==> src/rtl/ones_frame_stats.sv <==
// Frame statistics over per-word ones counts: total, max and min per frame.
// Results are held under valid/ready back-pressure while the input is stalled.
`timescale 1ns/1ps
module ones_frame_stats #(
    parameter int FRAME_LEN = 8
) (
    input  logic        clk,
    input  logic        rst,
    input  logic        in_valid,
    input  logic [4:0]  in_ones,
    output logic        in_ready,
    output logic        out_valid,
    input  logic        out_ready,
    output logic [11:0] out_total,
    output logic [4:0]  out_max,
    output logic [4:0]  out_min,
    output logic        err
);

    typedef enum logic {ACCUM, HOLD} state_t;

    localparam logic [7:0] LAST = 8'(FRAME_LEN - 1);

    state_t      r_state;
    logic [7:0]  r_cnt;
    logic [11:0] r_sum;
    logic [4:0]  r_max;
    logic [4:0]  r_min;
    logic [11:0] r_total;
    logic [4:0]  r_omax;
    logic [4:0]  r_omin;
    logic        r_err;

    logic [4:0]  w_c;
    logic        w_first;
    logic [11:0] w_sum;
    logic [4:0]  w_max;
    logic [4:0]  w_min;

    // First word of a frame seeds the running stats instead of folding in.
    always_comb begin
        w_c     = (in_ones > 5'd16) ? 5'd16 : in_ones;
        w_first = (r_cnt == 8'd0);
        w_sum   = (w_first ? 12'd0 : r_sum) + {7'd0, w_c};
        w_max   = (w_first || w_c > r_max) ? w_c : r_max;
        w_min   = (w_first || w_c < r_min) ? w_c : r_min;
    end

    always_ff @(posedge clk or posedge rst) begin
        if (rst) begin
            r_state <= ACCUM;
            r_cnt   <= 8'd0;
            r_sum   <= 12'd0;
            r_max   <= 5'd0;
            r_min   <= 5'd0;
            r_total <= 12'd0;
            r_omax  <= 5'd0;
            r_omin  <= 5'd0;
            r_err   <= 1'b0;
        end else begin
            case (r_state)
                ACCUM: begin
                    if (in_valid) begin
                        if (in_ones > 5'd16)
                            r_err <= 1'b1;
                        r_sum <= w_sum;
                        r_max <= w_max;
                        r_min <= w_min;
                        if (r_cnt == LAST) begin
                            r_total <= w_sum;
                            r_omax  <= w_max;
                            r_omin  <= w_min;
                            r_cnt   <= 8'd0;
                            r_state <= HOLD;
                        end else begin
                            r_cnt <= r_cnt + 8'd1;
                        end
                    end
                end
                HOLD: begin
                    if (out_ready)
                        r_state <= ACCUM;
                end
                default: r_state <= ACCUM;
            endcase
        end
    end

    assign in_ready  = (r_state == ACCUM);
    assign out_valid = (r_state == HOLD);
    assign out_total = r_total;
    assign out_max   = r_omax;
    assign out_min   = r_omin;
    assign err       = r_err;

endmodule

==> config.mk <==
export PLATFORM = asap7
export DESIGN_NAME = ones_frame_stats
export DESIGN_NICKNAME = d
export VERILOG_FILES = /design/src/rtl/ones_frame_stats.sv
export SDC_FILE = /design/constraint.sdc
export NUM_CORES = 1
export LEC_CHECK = 0
export CORE_UTILIZATION = 44
export CORNER = TC
export DETAILED_ROUTE_END_ITERATION = 16
export DONT_BUFFER_PORTS = 1
export SLEW_MARGIN = 10
export SYNTH_ARGS = -nofsm -noshare
export SYNTH_HDL_FRONTEND = slang
export SYNTH_SLANG_ARGS = --single-unit
==> constraint.sdc <==
# times in ps, capacitances in fF
create_clock -name clk -period 381 [get_ports clk]
set_input_delay 38.1 -clock clk [delete_from_list [all_inputs] [get_ports clk]]
set_output_delay 38.1 -clock clk [all_outputs]
set_load 5 [all_outputs]
# Yosys cells after proc, flatten, opt, wreduce, memory -nomap -nowiden
# Index checks and enable logic that the tools add are counted.
# op_classes
n_addsub,2
magnitude_cmp,3
n_eq_ne,1
mux,9
bitwise,1
n_reduce_logical,6
# ops
operator,n
$mux 5,3
$add 12x5->12,1
$mux 12,1
$add 8x1->8 const B,1
$eq 8x3->1 const B,1
$logic_not 8->1,1
$mux 8,1
$reduce_and 3->1,2
$gt 5x5->1,1
$gt 5x5->1 const B,1
$lt 5x5->1,1
$mux 1,3
$logic_or 1x1->1,2
$pmux 1 s2,1
$reduce_and 2->1,1
$not 1->1,1
# word_totals
ff_bits,54
in_bits,9
output_inout_bits,25
wordCells,31

# Depth between registers and ports, before layout
# Gate-level depths: netlist (run 1).
# depth
ltp_word,5
depth_mapped,11
depth_no_buf,10

# Worst setup path before layout (run 1)
# Ideal clock, no wire load.
# synth_timing
path_kind,register to register
startpoint,reg r_cnt[0]
endpoint,"reg r_total[4], in the netlist out_total[4]"
arrival_time_ps,398.0
slack_ps,-36.3
stages_incl_launch_ff,12
path_buffers,1
period_less_slack_ps,417.3
path_cell_list,DFFASRHQNx1 > AND3x1 > BUFx6f > AND2x2 > NOR2x1 > FAx1 > OR2x2 > AO32x1 > AO22x1 > XNOR2x2 > XOR2x2 > AO21x1
# synth_via
elab_chain_len,3
elab_cells_between_ends,5
# synth_lines
item,line_no,text
"start, declared",25,logic [7:0] r_cnt;
"start signal, assigned",76,r_cnt <= r_cnt + 8'd1;
$logic_not 8->1,43,w_first = (r_cnt == 8'd0);
$mux 12,44,"w_sum = (w_first ? 12'd0 : r_sum) + {7'd0, w_c};"
$add 12x5->12,44,
"end signal, assigned",70,r_total <= w_sum;
"end, declared",29,logic [11:0] r_total;
# Parallel ways exist; a longest one is shown, timed or not.
# A chain may end at the register's enable or synchronous reset.

# Worst setup path after layout (run 1)
# layout_timing
startpoint,reg r_cnt[6]
endpoint,"reg r_total[4], in the netlist out_total[4]"
# Same word-level chain as after synthesis.

==> flow_metrics.py, run 1 <==
metrics = {
    "status": {
        "status": "finished, final reports clean",
    },
    "yosys": {
        "ys_types": 38,
        "synth-seq-area-share_pct": 40.8,
        "ys.warnings.count": 1,
        "synth_area_leader_cell": "DFFASRHQNx1",
        "synthArstFlopShare_pct": 100,
        "synth-seq-cells": 54,
        "synth_top_area_share_pct": 40.8,
        "synthCells": 355,
        "synth-main-ff-cell": "DFFASRHQNx1",
        "syn_area_um2": 50.1,
        "syn_area_per_cell_um2": 0.141,
        "synth_area_leaders": "DFFASRHQNx1, OA21x2, NAND2x1, AO21x1, AND2x2",
    },
    "critical_path": {
        "reg2reg_from": "r_cnt[6]$_DFFE_PP0P_",
        "cp_num_buf_inv": 0,
        "cp_cell_sequence": "AND5x2 > AND2x4 > NOR2x2 > FAx1 > OR2x2 > AO32x1 > AO22x1 > XNOR2x2 > XOR2x2 > AO21x1",
        "cpMaxStageDelayCell": "DFFASRHQNx1",
        "crit_family": "simple AND/OR/NAND/NOR gates",
        "required_ps": 424,
        "cp-startpoint": "r_cnt[6]$_DFFE_PP0P_",
        "cp.arrival_ps": 417,
        "slowest_delay_ps": 66,
        "crit_fanout": 6,
        "cp-start-kind": "flip-flop",
        "cp-end-kind": "flip-flop",
        "critical_path_class": "flip-flop to flip-flop",
    },
    "drt": {
        "drc": 0,
        "wl_m4_um": 58,
        "drtAntennaViolNets": 0,
        "drtIter0Drc": 52,
        "wl_per_cell_um": 1.90,
        "routed_wl_um": 948,
        "wirelength_m2_um": 395,
        "dr.pass1.iters": 3,
        "route.m3.wl_um": 473,
        "vias": 3355,
        "routed_via_density": 6.72,
    },
    "timing": {
        "setup_violations": 0,
        "clock_skew_ps": 4.35,
        "final.min_clock_period_ps": 374,
        "maxSlewViolCount": 0,
        "finalCritPeriodShare_pct": 98.2,
        "slew_headroom_pct": 22.6,
        "timing.hold.ws_ps": 2.64,
        "worst_pin_slew_ps": 248,
        "rsz0062_at_grt": "true",
        "fmax_ghz": 2.67,
        "finalHoldViolations": 0,
        "final.setup.tns_ps": 0,
    },
    "run": {
        "drv_cap": 0,
    },
    "grt": {
        "grt_usage_pct": 7.36,
        "grt_pass1_vias": 3173,
        "grt_max_degree": 55,
        "overflow": 0,
        "grt_pass1_wl_um": 1560,
    },
    "floorplanning": {
        "core_area_um2": 112,
        "dieArea_um2": 161,
        "ios": 34,
        "start_util_pct": 44.7,
        "fp.dieW_um": 12.7,
        "die_y_um": 12.7,
        "rows": 39,
    },
    "pwr": {
        "power.leakage_nw": 41.4,
        "pwr-share-comb_pct": 46.0,
        "sw_frac_of_total_pct": 36.9,
        "clockPowerShare_pct": 14.8,
        "ir_drop_v": 0.00374,
        "power_density_nw_per_um2": 11900,
        "p_int_mw": 0.421,
        "power_switching_mw": 0.246,
        "seqPwrFrac_pct": 39.2,
    },
    "cts": {
        "clk_path_buf_depth": 2,
        "cts.clk_slew.worst_paths_ps": 30,
        "numCtsBuffers": 5,
        "cts_tree": "done",
        "cts_resized": 0,
        "htreeDepth": 2,
        "cts.sinks": 54,
        "clockRootBuffer": "BUFx4",
        "insertion_delay_ps": 60,
    },
    "min_path": {
        "hold_path.class": "input port to flip-flop",
        "holdCritStartpoint": "in_ones[0]",
    },
    "finish": {
        "n_fill_cell": 575,
        "final_cell_mix": "DFFASRHQNx1, TIEHIx1, INVx1",
        "antenna_cells": 0,
        "drive_gt1_share_pct": 33.5,
        "final_nets": 430,
        "final_util_pct": 50.2,
        "syn_to_final_growth_pct": 12.2,
    },
    "placed_design": {
        "numPortBuffers": 0,
        "routabilityCongestion": 0.556,
        "hpwl_um": 670,
    },
}
worst paths after layout:
kind	slack, ps	depth (start not counted)	end
setup / recovery	7	10	out_total[4]$_DFFE_PP0P_
hold / removal	3	2	r_max[0]$_DFFE_PP0P_
setup reg to reg	7	10	out_total[4]$_DFFE_PP0P_
hold reg to reg	57	1	out_max[2]$_DFFE_PP0P_
max in group asynchronous	320	1	r_sum[4]$_DFFE_PP0P_
min in group asynchronous	12	1	out_valid$_DFF_PP0_
sequential cells by signal, summed over array words and instances, names as in the netlist:
name,count
out_max,5
r_cnt,8
out_total,12
r_max,5
out_valid,1
err,1
r_sum,12
r_min,5
out_min,5
cell usage after synthesis, types with 3 or more instances:
cell and count:
NOR2x1 11, OR4x1 3, OR2x2 9, OR3x1 13, BUFx2 12, INVx1 40, XOR2x2 8, AOI21x1 14
OA21x2 30, AND2x2 25, XNOR2x2 9, XNOR2x1 3, NAND2x1 28, OA211x2 13, DFFASRHQNx1 54, OAI21x1 5
AO21x1 27, AO221x1 7, OAI22x1 3, AND3x1 6, AND4x1 5, AO21x2 5
layer usage:
| metal | share of wire (%) | vias up | track usage, % |
|---|---|---|---|
| M1 | - | 1279 | - |
| M5 | 2.1 | 0 | 1.62 |
| M2 | 42 | 1916 | 17.3 |
| M4 | 6.1 | 25 | 1.94 |
| M6 | 0 | 0 | 0 |
| M3 | 50 | 135 | 15.1 |
| M7 | 0 | - | 0 |
through the flow:
stage          total power, mW  std cells  area (um2)  worst slack, ps
6_report                 0.668        499        56.2             7.01
4_1_cts                  0.668        497        56.1             7.57
5_1_grt                  0.693        499        56.2            -2.34
3_3_place_gp             0.568        484        54.7             14.5
3_5_place_dp             0.571        484        54.7             12.2
2_1_floorplan            0.533        408        52.6            -13.7
worst reg2reg max path: stages (launching register included):
cell and delay (ps):
DFFASRHQNx1 66, AND5x2 45, AND2x4 27, NOR2x2 17, FAx1 30, OR2x2 28
AO32x1 26, AO22x1 26, XNOR2x2 40, XOR2x2 34, AO21x1 18
final cells by class:
class                           instances  area (um2)  area share (%)
Multi-Input combinational cell        241        26.4            47.0
Sequential cell                        54        20.5            36.4
Tie cell                               54        2.36            4.20
Tap cell                               78        2.27            4.04
Timing Repair Buffer                   23        1.94            3.45
Inverter                               41        1.82            3.24
Clock buffer                            8       0.962            1.71
power by group through the flow:
stage | registers, mW | clock network [mW] | logic, mW
finish | 0.262 | 0.0989 | 0.307
global route | 0.266 | 0.105 | 0.322
CTS | 0.262 | 0.101 | 0.305
detailed placement | 0.267 | 0 | 0.304
global placement | 0.266 | 0 | 0.302
floorplan | 0.259 | 0 | 0.275
repair_timing:
action | 4_1_cts | 5_1_grt
setup buffers | 0 | 2
hold buffers | 5 | 0
endpoints found under the hold margin | 4 | 0
endpoints found under the setup margin | 0 | 1
logic make-up (layout without fill, tap and decap cells):
kind of cell    after synthesis  in the layout  share of synthesized area (%)
flops                        54             54                           40.8
fa+ha+maj                     1              1                          0.407
xor+xnor                     20             20                           6.49
other cells                   1             54                         0.0873
compound gates              115            115                           26.1
buf+inv                      59             72                           6.75
simple gates                105            105                           19.3
Note: power is estimated with default switching activity, not from simulation.
==> run 2, diff against run 1 <==
ABC_AREA = 1   (was not set)
CTS_BUF_LIST = BUFx4_ASAP7_75t_R BUFx8_ASAP7_75t_R   (was not set)
==> run 2 against run 1 <==
Die area up 3.1%. Largest cell class unchanged. Global-route usage down 0.51 points. Setup slack better by 16 ps. Via count down 5.5%. Design area up 1.1%. Combinational power up 4%.
==> flow_metrics.py, run 2 <==
metrics = {
    "status": {
        "status": "finished, final reports clean",
    },
    "yosys": {
        "synthAdderAreaFrac_pct": 0.646,
        "yosys.cell_count.top_type": "INVx1",
        "synthCells": 376,
        "ys.warnings.count": 1,
        "synth-seq-area-share_pct": 39.4,
        "synth_area_leader_cell": "DFFASRHQNx1",
        "yosys.area_share.simple_pct": 23.2,
        "synth_comb_area_leader": "simple AND/OR/NAND/NOR gates",
        "synth-main-ff-cell": "DFFASRHQNx1",
        "synthXorXnorAreaFrac_pct": 5.89,
        "synth_compound_area_share_pct": 22.1,
        "ys_top_cells_by_count": "INVx1, DFFASRHQNx1, NOR2x1",
        "synth_top_area_share_pct": 39.4,
        "synth_area_leaders": "DFFASRHQNx1, AOI21x1, NOR2x1, XOR2x2, INVx1",
        "synthArstFlopShare_pct": 100,
        "synth-seq-cells": 54,
        "syn_area_per_cell_um2": 0.138,
        "ys_types": 35,
        "syn_area_um2": 51.9,
    },
    "drt": {
        "wl_per_cell_um": 1.73,
        "routed_wl_um": 889,
        "dr.pass1.iters": 3,
        "route.m3.wl_um": 395,
        "wl_m4_um": 59,
        "drtAntennaViolNets": 0,
        "routed_via_density": 6.17,
        "vias": 3169,
        "wirelength_m2_um": 406,
        "drc": 0,
        "drtIter0Drc": 56,
    },
    "grt": {
        "grt.busiest_layer": "M2",
        "overflow": 0,
        "grt_max_degree": 55,
        "gr-usage-m2_pct": 17.6,
        "grt_usage_pct": 6.85,
        "use_m3_pct": 12.5,
        "grt_pass1_wl_um": 1460,
        "grt.m4_usage_pct": 1.93,
        "grt_pass1_vias": 2988,
    },
    "timing": {
        "fmax_ghz": 2.79,
        "setup_violations": 0,
        "worst_pin_slew_ps": 239,
        "finalCritPeriodShare_pct": 94.0,
        "finalHoldViolations": 0,
        "clock_skew_ps": 4.98,
        "final.min_clock_period_ps": 358,
        "final.setup.tns_ps": 0,
        "slew_headroom_pct": 25.4,
        "rsz0062_at_grt": "false",
        "maxSlewViolCount": 0,
    },
    "pwr": {
        "clockPowerShare_pct": 14.0,
        "p_int_mw": 0.349,
        "pwr-share-comb_pct": 50.1,
        "power_switching_mw": 0.287,
        "seqPwrFrac_pct": 36.0,
        "power.leakage_nw": 37.8,
        "sw_frac_of_total_pct": 45.1,
        "finalPower_mw": 0.635,
        "power_density_nw_per_um2": 11200,
        "ir_drop_v": 0.00484,
    },
    "cts": {
        "clk_path_buf_depth": 2,
        "clockRootBuffer": "BUFx4",
        "cts_tree": "done",
        "htreeDepth": 2,
        "numCtsBuffers": 5,
        "cts_resized": 0,
        "cts.clk_slew.worst_paths_ps": 33,
        "post-cts-setup-buffers": 0,
        "holdBufCountCts": 5,
        "insertion_delay_ps": 60,
        "cts.sinks": 54,
    },
    "floorplanning": {
        "dieArea_um2": 166,
        "rows": 39,
        "fp.dieW_um": 12.9,
        "die_y_um": 12.9,
        "start_util_pct": 45.7,
        "ios": 34,
        "core_area_um2": 114,
    },
    "critical_path": {
        "reg2reg_from": "r_cnt[4]$_DFFE_PP0P_",
        "ff2ff_path_depth": 10,
        "cp-end-kind": "flip-flop",
        "cp_cell_sequence": "NAND2x1 > NOR2x2 > BUFx3 > AOI21x1 > XOR2x2 > NOR2x1 > INVx1 > OAI21x1 > XOR2x2 > AOI21x1",
        "cp-start-kind": "flip-flop",
        "reg2reg_to": "out_total[5]$_DFFE_PP0P_",
        "cpMaxStageDelayCell": "DFFASRHQNx1",
        "critical_path_class": "flip-flop to flip-flop",
        "rrSetupSlack_ps": 23,
        "required_ps": 423,
        "crit_family": "flip-flops",
        "cp.arrival_ps": 400,
        "slowest_delay_ps": 77,
        "cp_num_buf_inv": 2,
        "cp-startpoint": "r_cnt[4]$_DFFE_PP0P_",
        "crit_fanout": 13,
    },
    "min_path": {
        "hold_path.class": "input port to flip-flop",
        "holdPathEnd": "out_min[4]$_DFFE_PP0P_",
        "holdCritStartpoint": "in_ones[4]",
        "whs_path_depth": 4,
    },
    "placed_design": {
        "routabilityCongestion": 0.552,
        "numPortBuffers": 0,
        "hpwl_um": 667,
    },
    "finish": {
        "antenna_cells": 0,
        "final_nets": 445,
        "syn_to_final_growth_pct": 9.43,
        "drive_gt1_share_pct": 18.8,
        "layout_commonest_cell": "INVx1",
        "final_cell_mix": "INVx1, DFFASRHQNx1, TIEHIx1",
    },
    "run": {
        "drv_cap": 0,
    },
}
## run 2: area by class of cell
type                            count  area [um2]
Sequential cell                    54        20.5
Multi-Input combinational cell    246        26.9
Tie cell                           54        2.36
Tap cell                           78        2.27
Clock buffer                        5       0.510
Timing Repair Buffer               12        1.15
Inverter                           62        2.86
Fill cell                         626        56.9
Clock inverter                      3       0.306
## run 2: metal layers
metal	part of all wire, %	up-vias
M2	46	1804
M4	6.6	21
M1	-	1239
M3	44	105
M5	3.0	0
M7	0	-
M6	0	0
## run 2: worst max path at each step
stage / end / slack (ps) / depth (start not counted)
finish: out_total[5]$_DFFE_PP0P_ / 23 / 10
global route: out_total[5]$_DFFE_PP0P_ / 9 / 10
CTS: out_total[5]$_DFFE_PP0P_ / 25 / 10
detailed placement: r_sum[5]$_DFFE_PP0P_ / 23 / 10
global placement: out_total[8]$_DFFE_PP0P_ / 26 / 10
floorplan: out_total[6]$_DFFE_PP0P_ / 17 / 12
## run 2: per-stage QoR
stage          hold slack [ps]  setup WS [ps]  instances  cell area, um2  util (%)
5_1_grt                   1.60           8.99        514            56.8      50.0
2_1_floorplan             34.9           16.6        429            54.3         -
3_3_place_gp              35.3           26.3        501            55.7      48.9
6_report                  1.26           23.0        514            56.8      50.0
3_5_place_dp              35.7           22.8        501            55.7      48.9
4_1_cts                  0.906           24.7        514            56.8      50.0
## run 2: power groups by stage
stage | registers (mW) | clock network, mW | logic, mW
2_1_floorplan | 0.229 | 0 | 0.297
3_3_place_gp | 0.233 | 0 | 0.317
3_5_place_dp | 0.233 | 0 | 0.319
4_1_cts | 0.229 | 0.0906 | 0.320
5_1_grt | 0.232 | 0.0953 | 0.336
6_report | 0.229 | 0.0888 | 0.318
## run 2: kinds of logic (layout without fill, tap and decap cells)
kind of cell,after synthesis,in the layout
adders and majority gates,2,2
DFF,54,54
buffers and inverters,75,82
and+or+nand+nor,124,124
AOI/OAI and AO/OA,101,101
xor gates and xnor gates,19,19
other,1,54
## run 2: worst register-to-register path, delay by kind of cell (launching register included)
kind,cells,stage delay (ps)
buffers and inverters,2,52
and+or+nand+nor,3,72
xor gates and xnor gates,2,75
AOI/OAI and AO/OA,3,63
DFF,1,77
==> run 3, diff against run 2 <==
clock period = 390 ps   (was 381 ps; I/O delays follow)
==> run 3 against run 2 <==
Power shrank 2.4%. Design area grew 0.10%. Maximum frequency is 1.3% lower. Clock skew up 0.19 ps. Highest routed layer unchanged.
==> flow_metrics.py, run 3 (synthesis results as in run 2) <==
metrics = {
    "pwr": {
        "power_density_nw_per_um2": 10900,
        "ir_drop_v": 0.00395,
        "power.leakage_nw": 37.7,
        "finalPower_mw": 0.620,
    },
    "timing": {
        "clock_skew_ps": 5.17,
        "finalHoldViolations": 0,
        "final.setup.tns_ps": 0,
        "fmax_ghz": 2.76,
        "maxSlewViolCount": 0,
        "slew_headroom_pct": 26.2,
        "setup_violations": 0,
        "setup_ws_ps": 27.1,
        "finalCritPeriodShare_pct": 93.0,
        "worst_pin_slew_ps": 236,
        "final.min_clock_period_ps": 363,
        "rsz0062_at_grt": "false",
    },
    "drt": {
        "dr.pass1.iters": 2,
        "vias": 3126,
        "routed_via_density": 6.07,
        "drtIter0Drc": 46,
        "drtAntennaViolNets": 0,
        "routed_wl_um": 872,
        "wl_per_cell_um": 1.69,
        "drc": 0,
    },
    "cts": {
        "cts.clk_slew.worst_paths_ps": 31,
        "numCtsBuffers": 5,
        "clockRootBuffer": "BUFx4",
        "insertion_delay_ps": 60,
        "cts_tree": "done",
        "cts.sinks": 54,
        "htreeDepth": 2,
        "post-cts-setup-buffers": 0,
        "clk_path_buf_depth": 2,
    },
    "critical_path": {
        "slowest_delay_ps": 84,
        "cpMaxStageDelayCell": "DFFASRHQNx1",
        "cp-end-kind": "flip-flop",
        "cp-start-kind": "flip-flop",
        "ff2ff_path_depth": 10,
        "cp_cell_sequence": "NAND2x2 > NOR2x2 > BUFx3 > AOI21x1 > XOR2x2 > NOR2x1 > INVx1 > OAI21x1 > XOR2x2 > AOI21x1",
        "crit_family": "flip-flops",
        "critical_path_class": "flip-flop to flip-flop",
        "path_depth": 10,
        "cp.arrival_ps": 404,
        "required_ps": 431,
        "cp_num_buf_inv": 2,
        "crit_fanout": 12,
    },
    "placed_design": {
        "dp_slack_ps": 28.8,
        "routabilityCongestion": 0.557,
        "hpwl_um": 663,
        "numPortBuffers": 0,
    },
    "grt": {
        "grt_pass1_wl_um": 1460,
        "grt_pass1_vias": 2981,
        "grt_max_degree": 55,
        "grt_usage_pct": 6.79,
        "overflow": 0,
    },
    "floorplanning": {
        "die_y_um": 12.9,
        "rows": 39,
        "ios": 34,
        "core_area_um2": 114,
        "fp.dieW_um": 12.9,
        "dieArea_um2": 166,
        "start_util_pct": 45.7,
    },
    "finish": {
        "antenna_cells": 0,
        "drive_gt1_share_pct": 19.0,
        "layout_commonest_cell": "INVx1",
        "final_nets": 446,
        "final_cell_mix": "INVx1, DFFASRHQNx1, TIEHIx1",
        "syn_to_final_growth_pct": 9.54,
    },
    "min_path": {
        "hold_path.class": "input port to flip-flop",
        "whs_path_depth": 4,
    },
    "status": {
        "status": "finished, final reports clean",
    },
    "run": {
        "drv_cap": 0,
    },
}
run 3: cell count changes in the layout (fill, tap and decap cells not counted):
cell    delta
INVx5      -3
BUFx4      +1
BUFx3      +2
BUFx8      +1
BUFx6f     -1
INVx2      +1
run 3: stage by stage:
step / instances / cell area, um2 / hold WS (ps) / utilization (%)
after global placement: 502 / 55.7 / 36.0 / 49.0
after global routing: 515 / 56.9 / 7.32 / 50.0
after detailed placement: 502 / 55.7 / 36.1 / 49.0
final: 515 / 56.9 / 8.91 / 50.0
after floorplan: 429 / 54.3 / 35.8 / -
after CTS: 515 / 56.9 / 6.56 / 50.0
run 3: per-layer routing:
layer	up-vias	GRT usage, %	wire length (um)
M1	1241	-	-
M2	1762	17.1	389
M3	102	12.6	393
M4	21	2.15	62
M5	0	1.60	27
M6	0	0	0
M7	-	0	0
run 3: repair_timing:
action / 4_1_cts / 5_1_grt
hold endpoints to repair: 2 / 0
hold buffers: 5 / 0
gates resized for setup: 0 / 0
run 3: final timing paths:
path,to,start,slack [ps]
max,out_total[5]$_DFFE_PP0P_,r_cnt[0]$_DFFE_PP0P_,27
max in group asynchronous,r_max[3]$_DFFE_PP0P_,rst,333
min reg2reg,r_sum[11]$_DFFE_PP0P_,r_sum[11]$_DFFE_PP0P_,73
min in group asynchronous,out_total[8]$_DFFE_PP0P_,rst,13
max reg2reg,out_total[5]$_DFFE_PP0P_,r_cnt[0]$_DFFE_PP0P_,27
min,out_min[4]$_DFFE_PP0P_,in_ones[4],9
run 3: worst register-to-register path, delay by kind of cell, from the launching register on:
| kind | cells | stage delay, ps |
|---|---|---|
| flip-flops | 1 | 84 |
| XOR/XNOR | 2 | 75 |
| AND/OR/NAND/NOR | 3 | 71 |
| AO/OA/AOI/OAI | 3 | 62 |
| buffers and inverters | 2 | 51 |
run 3: final cells by class:
type	instances	area, um2
clock buffer	7	0.787
inverter	62	2.86
timing repair buffer	13	1.18
sequential	54	20.5
tie	54	2.36
tap	78	2.27
multi-input combinational	246	26.9
clock inverter	1	0.0583
fill	607	56.8
run 3: power by group:
part           internal (mW)  switching [mW]
logic                  0.128           0.180
clock network         0.0371          0.0496
registers              0.182          0.0430
total                  0.347           0.273
